`config.mk`:
```
export PLATFORM = ihp-sg13g2
export DESIGN_NAME = con_seq_ctrl_flat
export DESIGN_NICKNAME = d
export VERILOG_FILES = /design/src/rtl/con_seq_ctrl_if.sv /design/src/rtl/con_seq_ctrl.sv /design/src/flat_wrapper.sv
export SDC_FILE = /design/constraint.sdc
export NUM_CORES = 1
export LEC_CHECK = 0
export ABC_AREA = 1
export BUFFER_PORTS_ARGS = -buffer_cell sg13g2_buf_2
export CORE_MARGIN = 24
export CORE_UTILIZATION = 30
export DETAILED_ROUTE_END_ITERATION = 16
export PLACE_DENSITY = 0.47
export SYNTH_ARGS = -nofsm -noshare
export SYNTH_HDL_FRONTEND = slang
export SYNTH_SLANG_ARGS = --single-unit
```
`constraint.sdc`:
```
create_clock -name clk -period 6.7 [get_ports clk]
set_input_delay 1.34 -clock clk [delete_from_list [all_inputs] [get_ports clk]]
set_output_delay 1.34 -clock clk [all_outputs]
set_load 0.02 [all_outputs]
```
`src/rtl/con_seq_ctrl_if.sv`:
```
// con_seq_ctrl_if: handshake and result bus between the convolution sequencer and its neighbours
// (window buffer, conv core, result store).
interface con_seq_ctrl_if #(
    parameter int unsigned CW = 10
);
    logic          start;
    logic          busy;
    logic          done;
    logic          wei_req;
    logic          wei_ack;
    logic          win_valid;
    logic          win_ready;
    logic [CW-1:0] win_row;
    logic [CW-1:0] win_col;
    logic          con_en;
    logic          con_valid;
    logic          res_wr;
    logic [2*CW-1:0] res_addr;
    logic          res_credit;
    logic          err;

    modport master (
        input  start, wei_ack, win_valid, con_valid, res_credit,
        output busy, done, wei_req, win_ready, win_row, win_col, con_en, res_wr, res_addr, err
    );

    modport slave (
        output start, wei_ack, win_valid, con_valid, res_credit,
        input  busy, done, wei_req, win_ready, win_row, win_col, con_en, res_wr, res_addr, err
    );
endinterface

```
`src/rtl/con_seq_ctrl.sv`:
```
// con_seq_ctrl: sequencer for the 7x7 pipelined convolution core. Loads coefficients, walks every
// valid output position (stride 1, no padding) under downstream credit control, and indexes results.
module con_seq_ctrl #(
    parameter int unsigned IMG_W   = 28,
    parameter int unsigned IMG_H   = 28,
    parameter int unsigned KSIZE   = 7,
    parameter int unsigned CREDITS = 4,
    parameter int unsigned CW      = 10
) (
    input  logic           clk,
    input  logic           rst,
    con_seq_ctrl_if.master ctrl_io
);
    localparam int unsigned OutW  = IMG_W - KSIZE + 1;
    localparam int unsigned OutH  = IMG_H - KSIZE + 1;
    localparam int unsigned Total = OutW * OutH;
    localparam int unsigned CredW = $clog2(CREDITS + 1);

    localparam logic [CW-1:0]    LastCol  = CW'(OutW - 1);
    localparam logic [CW-1:0]    LastRow  = CW'(OutH - 1);
    localparam logic [2*CW-1:0]  TotalIdx = (2*CW)'(Total);
    localparam logic [CredW-1:0] CredMax  = CredW'(CREDITS);

    typedef enum logic [2:0] {StIdle, StWload, StRun, StDrain, StDone} state_e;

    state_e          state_q, state_d;
    logic [CW-1:0]   row_q, row_d;
    logic [CW-1:0]   col_q, col_d;
    logic [2*CW-1:0] addr_q, addr_d;
    logic [3:0]      infl_q, infl_d;
    logic [CredW-1:0] cred_q, cred_d;
    logic            err_q, err_d;
    logic            busy, issue, cv_ok, wr;

    // Handshake decode shared by the counters and the FSM
    always_comb begin
        busy  = (state_q != StIdle);
        issue = (state_q == StRun) && ctrl_io.win_valid && (cred_q != '0);
        cv_ok = ctrl_io.con_valid && (infl_q != '0);
        wr    = cv_ok && busy;
    end

    // In-flight and credit counters plus the sticky protocol error
    always_comb begin
        infl_d = infl_q;
        if (issue && !cv_ok) begin
            infl_d = infl_q + 4'd1;
        end else if (!issue && cv_ok) begin
            infl_d = infl_q - 4'd1;
        end

        // A credit returned in the same cycle as an issue cancels it, even at full credit
        cred_d = cred_q;
        if (issue && !ctrl_io.res_credit) begin
            cred_d = cred_q - CredW'(1);
        end else if (!issue && ctrl_io.res_credit && (cred_q != CredMax)) begin
            cred_d = cred_q + CredW'(1);
        end

        err_d = err_q
              | (ctrl_io.con_valid && (infl_q == '0))
              | (ctrl_io.res_credit && !issue && (cred_q == CredMax))
              | (ctrl_io.wei_ack && (state_q != StWload));
    end

    // Sequencer FSM with window position and result index next state
    always_comb begin
        state_d = state_q;
        row_d   = row_q;
        col_d   = col_q;
        addr_d  = addr_q + (2*CW)'(wr);
        case (state_q)
            StIdle:  if (ctrl_io.start) state_d = StWload;
            StWload: if (ctrl_io.wei_ack) state_d = StRun;
            StRun: begin
                if (issue) begin
                    if (col_q == LastCol) begin
                        // Last position holds row/col until the return to idle
                        if (row_q == LastRow) begin
                            state_d = StDrain;
                        end else begin
                            col_d = '0;
                            row_d = row_q + CW'(1);
                        end
                    end else begin
                        col_d = col_q + CW'(1);
                    end
                end
            end
            // Next-state values so done follows the final write by exactly one cycle
            StDrain: if ((infl_d == '0) && (addr_d == TotalIdx)) state_d = StDone;
            StDone: begin
                state_d = StIdle;
                row_d   = '0;
                col_d   = '0;
                addr_d  = '0;
            end
            default: state_d = StIdle;
        endcase
    end

    // State registers, asynchronous active-high reset
    always_ff @(posedge clk or posedge rst) begin
        if (rst) begin
            state_q <= StIdle;
            row_q   <= '0;
            col_q   <= '0;
            addr_q  <= '0;
            infl_q  <= '0;
            cred_q  <= CredMax;
            err_q   <= 1'b0;
        end else begin
            state_q <= state_d;
            row_q   <= row_d;
            col_q   <= col_d;
            addr_q  <= addr_d;
            infl_q  <= infl_d;
            cred_q  <= cred_d;
            err_q   <= err_d;
        end
    end

    assign ctrl_io.busy      = busy;
    assign ctrl_io.done      = (state_q == StDone);
    assign ctrl_io.wei_req   = (state_q == StWload);
    assign ctrl_io.win_ready = issue;
    assign ctrl_io.con_en    = issue;
    assign ctrl_io.win_row   = row_q;
    assign ctrl_io.win_col   = col_q;
    assign ctrl_io.res_wr    = wr;
    assign ctrl_io.res_addr  = addr_q;
    assign ctrl_io.err       = err_q;
endmodule

```
`src/flat_wrapper.sv`:
```
// flat-port wrapper written by rule: the top's interface ports become plain ports
module con_seq_ctrl_flat 
#(
    parameter int unsigned IMG_W   = 28,
    parameter int unsigned IMG_H   = 28,
    parameter int unsigned KSIZE   = 7,
    parameter int unsigned CREDITS = 4,
    parameter int unsigned CW      = 10
)
  (clk, rst, ctrl_io_start, ctrl_io_wei_ack, ctrl_io_win_valid, ctrl_io_con_valid, ctrl_io_res_credit, ctrl_io_busy, ctrl_io_done, ctrl_io_wei_req, ctrl_io_win_ready, ctrl_io_win_row, ctrl_io_win_col, ctrl_io_con_en, ctrl_io_res_wr, ctrl_io_res_addr, ctrl_io_err);
  con_seq_ctrl_if #(.CW(CW)) ctrl_io_i ();
  input  logic clk;
  input  logic rst;
  input wire logic [$bits(ctrl_io_i.start)-1:0] ctrl_io_start;
  input wire logic [$bits(ctrl_io_i.wei_ack)-1:0] ctrl_io_wei_ack;
  input wire logic [$bits(ctrl_io_i.win_valid)-1:0] ctrl_io_win_valid;
  input wire logic [$bits(ctrl_io_i.con_valid)-1:0] ctrl_io_con_valid;
  input wire logic [$bits(ctrl_io_i.res_credit)-1:0] ctrl_io_res_credit;
  output wire logic [$bits(ctrl_io_i.busy)-1:0] ctrl_io_busy;
  output wire logic [$bits(ctrl_io_i.done)-1:0] ctrl_io_done;
  output wire logic [$bits(ctrl_io_i.wei_req)-1:0] ctrl_io_wei_req;
  output wire logic [$bits(ctrl_io_i.win_ready)-1:0] ctrl_io_win_ready;
  output wire logic [$bits(ctrl_io_i.win_row)-1:0] ctrl_io_win_row;
  output wire logic [$bits(ctrl_io_i.win_col)-1:0] ctrl_io_win_col;
  output wire logic [$bits(ctrl_io_i.con_en)-1:0] ctrl_io_con_en;
  output wire logic [$bits(ctrl_io_i.res_wr)-1:0] ctrl_io_res_wr;
  output wire logic [$bits(ctrl_io_i.res_addr)-1:0] ctrl_io_res_addr;
  output wire logic [$bits(ctrl_io_i.err)-1:0] ctrl_io_err;
  assign ctrl_io_i.start = ctrl_io_start;
  assign ctrl_io_i.wei_ack = ctrl_io_wei_ack;
  assign ctrl_io_i.win_valid = ctrl_io_win_valid;
  assign ctrl_io_i.con_valid = ctrl_io_con_valid;
  assign ctrl_io_i.res_credit = ctrl_io_res_credit;
  assign ctrl_io_busy = ctrl_io_i.busy;
  assign ctrl_io_done = ctrl_io_i.done;
  assign ctrl_io_wei_req = ctrl_io_i.wei_req;
  assign ctrl_io_win_ready = ctrl_io_i.win_ready;
  assign ctrl_io_win_row = ctrl_io_i.win_row;
  assign ctrl_io_win_col = ctrl_io_i.win_col;
  assign ctrl_io_con_en = ctrl_io_i.con_en;
  assign ctrl_io_res_wr = ctrl_io_i.res_wr;
  assign ctrl_io_res_addr = ctrl_io_i.res_addr;
  assign ctrl_io_err = ctrl_io_i.err;
  con_seq_ctrl #(.IMG_W(IMG_W), .IMG_H(IMG_H), .KSIZE(KSIZE), .CREDITS(CREDITS), .CW(CW)) u_core (.clk(clk), .rst(rst), .ctrl_io(ctrl_io_i));
endmodule
```
Yosys cells after proc, flatten, opt, wreduce, memory -nomap -nowiden
Index checks and enable logic that the tools add are counted.

word-level totals
  latch bits = 0
  word-level logic and storage cells = 82
  output and inout bits = 47
  bits in writable memories = 0
  memories = 0
  ROM bits = 0
  register bits after elaboration = 51

cells by class
  reductions and logical operators = 27
  shifts and indexed selects = 0
  multiply operators = 0
  bitwise logic cells = 3
  divide/modulo/power cells = 0
  add/sub/neg operators = 7
  eq/ne operators = 18
  magnitude comparators = 0
  muxes and demuxes = 20

operators by type and width
  kind                                                                count
  10-bit 2-to-1 mux                                                   6
  10-bit one-hot mux with 2 select lines                              2
  3-bit 2-to-1 mux                                                    8
  10-bit by 1-bit adder with 10-bit output, second input constant     2
  20-bit by 1-bit adder with 20-bit output                            1
  10-bit by 5-bit == test with 1-bit output, second input constant    2
  20-bit by 9-bit == test with 1-bit output, second input constant    1
  20-bit 2-to-1 mux                                                   1
  1-bit logical AND                                                   13
  3-bit one-hot mux with 4 select lines                               1
  2-bit != test, second input constant                                5
  4-bit logical NOT                                                   2
  4-bit 2-to-1 mux                                                    2
  3-bit by 2-bit == test with 1-bit output, second input constant     2
  3-bit == test, second input constant                                2
  3-bit != test, second input constant                                2
  6-bit AND reduction                                                 1
  3-bit nonzero test                                                  2
  4-bit by 1-bit adder with 4-bit output, second input constant       1
  2-bit by 1-bit != test with 1-bit output, second input constant     2
  4-bit AND reduction                                                 1
  2-bit nonzero test                                                  2
  4-bit nonzero test                                                  1
  4-bit by 1-bit subtractor with 4-bit output, second input constant  1
  other kinds (8)                                                     12

Depth between registers and ports, before layout
Gate-level depths: netlist of the first run.

  word-level depth = 11
  mapped depth = 23
  mapped depth without buffers = 23

Worst setup path before layout of the first run
OpenSTA, ideal clock, no wires.

  path kind = input to register
  start = input port ctrl_io_con_valid
  end = register u_core.state_q[0]
  stages = 18
  data required time = 6.582 ns
  slack = 3.446 ns
  path buffers = 0
  data arrival time = 3.136 ns
  cell sequence = inv_2 -> a21oi_2 -> nand3_1 -> nor2_2 -> nand4_1 -> nor3_2 -> nand4_1 -> nor3_2 -> nand3_1 -> nor2b_2 -> nand2_2 -> nor2_2 -> nand3_1 -> xnor2_1 -> nand3_1 -> nand2_2 -> nand2_1 -> nand2_1

between the ends
  longest elaborated chain between the ends = 8
  elaborated cells between the ends (all ways) = 13
  classes of those cells = add/sub (1); eq/ne (2); mux (2); reduce/logical (8)

RTL lines
  what                                                                                              RTL line             text
  start, declared                                                                                   flat_wrapper.sv:17   input wire logic [$bits(ctrl_io_i.con_valid)-1:0] ctrl_io_con_valid;
  1-bit logical AND *                                                                               con_seq_ctrl.sv:39   cv_ok = ctrl_io.con_valid && (infl_q != '0);
  parallel branches: the longest is 4 deep, another holds 20-bit by 1-bit adder with 20-bit output  n/a
  1-bit logical AND *                                                                               con_seq_ctrl.sv:91   StDrain: if ((infl_d == '0) && (addr_d == TotalIdx)) state_d = StDone;
  2-bit by 1-bit != test with 1-bit output (no line) *                                              n/a
  6-bit AND reduction (no line) *                                                                   n/a
  end signal, assigned                                                                              con_seq_ctrl.sv:105  state_q <= StIdle;
  end signal, assigned                                                                              con_seq_ctrl.sv:113  state_q <= state_d;
  end, declared                                                                                     con_seq_ctrl.sv:26   state_e state_q, state_d;

Every way passes the cells marked *.
A chain may end at the register's enable or synchronous reset.

Worst setup path in the final report of the first run
Ends and elaborated chain as after synthesis.

==> results of run 1 <==
==> state kept, by name, summed over array words and instances (netlist names) <==
name                     cells
u_core.ctrl_io.win_row      10
u_core.ctrl_io.win_col      10
u_core.ctrl_io.err           1
u_core.infl_q                4
u_core.cred_q                3
u_core.state_q               3
u_core.ctrl_io.res_addr     20
==> layer usage <==
| layer | global-route usage, % | up-vias | share of wire, % |
|---|---|---|---|
| Metal5 | 0 | - | 0 |
| Metal2 | 10.2 | 1085 | 50 |
| Metal4 | 0 | 0 | 1.3 |
| Metal3 | 8.13 | 24 | 49 |
| Metal1 | - | 1340 | - |
==> cell usage in the layout, fill, tap and decap left out, types with 7 or more instances in the layout <==
cell type  synthesis  layout
o21ai_1            9       9
dfrbpq_1          51      51
nand2_1           58      58
nor3_1            25      25
xnor2_1           14      14
buf_2              0      53
nor2_1            54      54
and2_1             8       8
nor2b_1            7       7
buf_4              0       9
nand3_1           26      26
inv_1             57      62
a21oi_1           16      16
buf_1              6      13
==> kinds of logic after synthesis <==
family,Yosys count,share of synthesized area (%)
buf+inv,64,7.13
compound gates,32,6.05
simple gates,203,33.4
flops,51,49.4
xor+xnor,14,4.01
==> report_power, final <==
part	switching (W)	internal, W
clock network	0.0000678	0.0000518
logic	0.000158	0.0000942
registers	0.0000426	0.000502
==> through the flow <==
step,setup slack [ns],cell area [um^2]
floorplan,3.45,5060
global placement,3.15,5590
detailed placement,3.05,5590
CTS,3.30,5750
global route,2.99,5750
finish,3.27,5750
==> cells in the mapped netlist <==
library cell  count  share of area, %
a21oi_2           1              0.29
nand4_1           5               1.1
nor3_2            2              0.65
inv_1            57               6.1
nor2_2            5               1.1
nand3_1          26               4.7
a22oi_1           6               1.3
nor3_1           25               4.5
nor2b_2           1              0.25
inv_2             1              0.14
nand2b_1          5              0.90
buf_1             6              0.86
o21ai_1           9               1.6
nor4_1            2              0.43
nand2_1          58               8.3
nand2_2           2              0.43
and2_1            8               1.4
a21oi_1          16               2.9
nand3b_1          3              0.75
nor2b_1           7               1.3
dfrbpq_1         51                49
xnor2_1          14               4.0
nor2_1           54               7.7
==> critical path, cell delays in order <==
cell and delay (ns):
buf_2 0.07, inv_2 0.04, a21oi_2 0.11, nand3_1 0.14, nor2_2 0.09, nand4_1 0.13, nor3_2 0.16, nand4_1 0.24
nor3_2 0.18, nand3_1 0.18, nor2b_2 0.10, nand2_2 0.08, nor2_2 0.08, nand3_1 0.13, xnor2_1 0.12, nand3_1 0.20
nand2_2 0.07, nand2_1 0.05, nand2_1 0.03
==> worst min-delay path by stage <==
stage	slack, ns	endpoint	from	cells past startpoint
floorplan	0.27	u_core.cred_q[2]$_DFFE_PP1P_	u_core.cred_q[2]$_DFFE_PP1P_	1
global placement	0.28	u_core.cred_q[2]$_DFFE_PP1P_	u_core.cred_q[2]$_DFFE_PP1P_	1
detailed placement	0.29	u_core.cred_q[2]$_DFFE_PP1P_	u_core.cred_q[2]$_DFFE_PP1P_	1
CTS	0.31	u_core.cred_q[2]$_DFFE_PP1P_	u_core.cred_q[2]$_DFFE_PP1P_	1
global route	0.32	u_core.cred_q[2]$_DFFE_PP1P_	u_core.cred_q[2]$_DFFE_PP1P_	1
finish	0.30	u_core.cred_q[0]$_DFFE_PP0P_	u_core.cred_q[0]$_DFFE_PP0P_	1
==> final cells by class <==
| class | count | area [um^2] |
|---|---|---|
| fillers | 1080 | 10400 |
| inverters | 58 | 318 |
| clock inverters | 5 | 27.2 |
| clock buffers | 9 | 131 |
| flip-flops and latches | 51 | 2500 |
| multi-input cells | 249 | 2200 |
| repair buffers | 66 | 575 |
==> flow_summary.toml, run 1 <==
[clock_network]
cts_tree = "built"
clockBufferDepth = 2
cts_hold_buffers = 0
cts.clk_slew.worst_paths_ns = 0.05
cts.htree.levels = 3
ctsResizeCount = 0
cts.sinks = 51
post-cts-setup-buffer-count = 0
numCtsBuffers = 9
clk_root_buffer_cell = "buf_4"
clock_latency_ns = 0.24

[setup_path]
path_class = "input pin to flop"
crit_path_max_fanout = 6
critPathLaunch = "ctrl_io_con_valid"
end_kind = "flop"
endpoint = "u_core.state_q[0]$_DFFE_PP0P_"
worstPathArrival_ns = 3.55
startpoint_type = "input pin"
r2r_end = "u_core.state_q[0]$_DFFE_PP0P_"
rr_worst_depth = 20
required_ns = 6.82
r2r_start = "u_core.state_q[1]$_DFFE_PP0P_"
ff2ff_setup_slack_ns = 4.09

[finish]
drive_gt1_share_pct = 16.9
fin_util_pct = 35.6
fin_nets = 442
fin_cells = 438
diodes = 0
synthToLayoutAreaGrowth_pct = 13.6

[sta]
fin_crit_sh_pct = 51.2
finalHoldViolations = 0
fin_skew_ns = 0.00656
fmax_ghz = 0.291
rsz0062_at_grt = "no"
finalMaxSlewViolations = 0
finalSetupViolations = 0
setup_tns_ns = 0
period_needed_ns = 3.43
maxSlewHeadroom_pct = 73.6
drv_fanout = 0
hold_slack_ns = 0.301
tightestPinTransition_ns = 0.662

[routing]
drt_first_iter_violations = 85
dr.pass1.iters = 4
viasPerCell = 5.59
drt-total-wl_mm = 10.0
drcViolationCount = 0
drt-wirelength-per-cell_um = 22.9
metal4WireLength_um = 132
wl_metal3_mm = 4.93
ant_nets = 0
metal2_length_mm = 4.99
vias = 2449

[synthesis]
synth_seq_cells = 51
avgSynthCellArea_um2 = 13.9
yosysWarnings = 1
ys_seq_area_share_pct = 49.4
synthesis.nets = 371
synth_area_um2 = 5060
syn_inst = 364
ys_types = 23

[die]
boundaryPins = 54
start_util_pct = 31.3
nWellTaps = 0
num_rows = 33
coreArea_um2 = 16200
fp.dieW_um = 178
dieHeight_um = 178
dieArea_um2 = 31600

[placement]
globalplace.congestion = 0.518
placed_cells = 424
post-dp-hpwl_mm = 8.13
port-buffer-count = 53

[grt]
antenna_found_initial = 0
track_usage_pct = 4.54
grt_start_max_net_pins = 9
gr-total-overflow = 0
grt_pass1_wl_mm = 16.0
grt_pass1_vias = 2572

[run_status]
outcome = "complete, no violations"

[power]
p_total_w = 0.000917
leakagePower_nw = 669
peakVddDrop_v = 0.00207
powerDensity_nw_per_um2 = 159

[worst_hold_path]
min_path_type = "flop to flop"

[run]
maxCapViolations = 0
(Power assumes the default switching activity.)
==> run 2: changes to the inputs <==
==> constraint.sdc (replaced) <==
create_clock -name clk -period 3.3 [get_ports clk]
set_input_delay 0.66 -clock clk [delete_from_list [all_inputs] [get_ports clk]]
set_output_delay 0.66 -clock clk [all_outputs]
set_load 0.02 [all_outputs]
==> flow_summary.toml, run 2 (same netlist as run 1, synthesis figures left out) <==
[run_status]
outcome = "complete, no violations"

[grt]
grt_pass1_vias = 2536
gr-total-overflow = 0
track_usage_pct = 4.57
antenna_found_initial = 0
grt_pass1_wl_mm = 16.1
grt_start_max_net_pins = 9

[die]
coreArea_um2 = 16200
start_util_pct = 31.3
num_rows = 33
fp.dieW_um = 178
boundaryPins = 54
dieArea_um2 = 31600
dieHeight_um = 178
nWellTaps = 0

[worst_hold_path]
min_from = "u_core.cred_q[2]$_DFFE_PP1P_"
min_path_type = "flop to flop"
min_path_cells = 1
hold_end = "u_core.cred_q[2]$_DFFE_PP1P_"

[setup_path]
startpoint_type = "input pin"
slowest_delay_ns = 0.24
crit_buf_inv = 2
cp_cell_sequence = "buf_2 -> inv_2 -> a21oi_2 -> nand3_1 -> nor2_2 -> nand4_1 -> nor3_2 -> nand4_1 -> nor3_2 -> nand3_1 -> nor2b_2 -> nand2_2 -> nor2_2 -> nand3_1 -> xnor2_1 -> nand3_1 -> nand2_2 -> nand2_1 -> nand2_1"
worstPathArrival_ns = 2.87
rr_worst_depth = 18
path_class = "input pin to flop"
critPathLaunch = "ctrl_io_con_valid"
path_common_cell = "nand3_1"
critPathSlowestCell = "nand4_1"
ff2ff_setup_slack_ns = 0.75
r2r_start = "u_core.infl_q[2]$_DFF_PP0_"
required_ns = 3.42
crit_path_max_fanout = 6
end_kind = "flop"
critPathTopFamily = "simple AND/OR/NAND/NOR gates"
r2r_end = "u_core.state_q[0]$_DFFE_PP0P_"

[sta]
fin_skew_ns = 0.00860
tightestPinTransition_ns = 0.305
setup_tns_ns = 0
fmax_ghz = 0.365
maxSlewHeadroom_pct = 87.8
fin_crit_sh_pct = 83.1
finalHoldViolations = 0
hold_slack_ns = 0.299
period_needed_ns = 2.74
rsz0062_at_grt = "no"
finalMaxSlewViolations = 0
drv_fanout = 0
finalSetupViolations = 0

[placement]
globalplace.congestion = 0.512
post-dp-hpwl_mm = 8.21
place_area_um2 = 5610
port-buffer-count = 53

[finish]
fin_util_pct = 35.7
diodes = 0
final_area_um2 = 5770
final_cell_mix = "62 x inv_1, 58 x nand2_1, 54 x nor2_1"
fill_cells = 1092
largest_reg_flops = 20
regArea_um2 = 2500
fin_nets = 444
multiInputGateArea_um2 = 2200
layout_commonest_cell = "inv_1"
drive_gt1_share_pct = 16.8
synthToLayoutAreaGrowth_pct = 13.9

[power]
leakagePower_nw = 665
powerDensity_nw_per_um2 = 325
peakVddDrop_v = 0.00445

[clock_network]
cts.htree.levels = 3
cts_hold_buffers = 0
ctsResizeCount = 0
clock_latency_ns = 0.24
clockBufferDepth = 2
clk_root_buffer_cell = "buf_4"
numCtsBuffers = 9
cts.clk_slew.worst_paths_ns = 0.05
post-cts-setup-buffer-count = 0
cts.sinks = 51
cts_tree = "built"

[routing]
drt_first_iter_violations = 118
dr.pass1.iters = 4
drcViolationCount = 0
vias = 2408
drt-total-wl_mm = 10.2
viasPerCell = 5.47
drt-wirelength-per-cell_um = 23.1
ant_nets = 0

[run]
maxCapViolations = 0
[run 2: layout make-up]
| type | count | share of cell area [%] |
|---|---|---|
| flip-flops and latches | 51 | 43.3 |
| clock inverters | 5 | 0.472 |
| inverters | 58 | 5.51 |
| clock buffers | 9 | 2.27 |
| multi-input cells | 249 | 38.2 |
| repair buffers | 68 | 10.2 |
[run 2: how the worst max path moves through the flow]
stage | to | depth (start not counted)
floorplan | u_core.state_q[0]$_DFFE_PP0P_ | 18
global placement | u_core.state_q[0]$_DFFE_PP0P_ | 19
detailed placement | u_core.state_q[0]$_DFFE_PP0P_ | 19
CTS | u_core.state_q[1]$_DFFE_PP0P_ | 19
global route | u_core.state_q[0]$_DFFE_PP0P_ | 19
finish | u_core.state_q[0]$_DFFE_PP0P_ | 19
[run 2: metrics by stage]
| stage | instances | worst slack, ns | power, W |
|---|---|---|---|
| after floorplan | 364 | 0.726 | 0.00146 |
| after global placement | 426 | 0.424 | 0.00164 |
| after detailed placement | 426 | 0.330 | 0.00165 |
| after CTS | 440 | 0.573 | 0.00190 |
| after global routing | 440 | 0.313 | 0.00199 |
| final | 440 | 0.558 | 0.00187 |
[run 2: power by group]
part / switching [W] / internal (W) / total, W
registers: 0.0000879 / 0.00102 / 0.00111
logic: 0.000323 / 0.000192 / 0.000515
clock network: 0.000144 / 0.000105 / 0.000250
total: 0.000555 / 0.00132 / 0.00187
[run 2: metal layers]
layer	track usage [%]	part of all wire (%)	wire length (um)
Metal3	7.84	48	4880
Metal5	0	0	0
Metal2	10.7	51	5190
Metal4	0	0.77	78
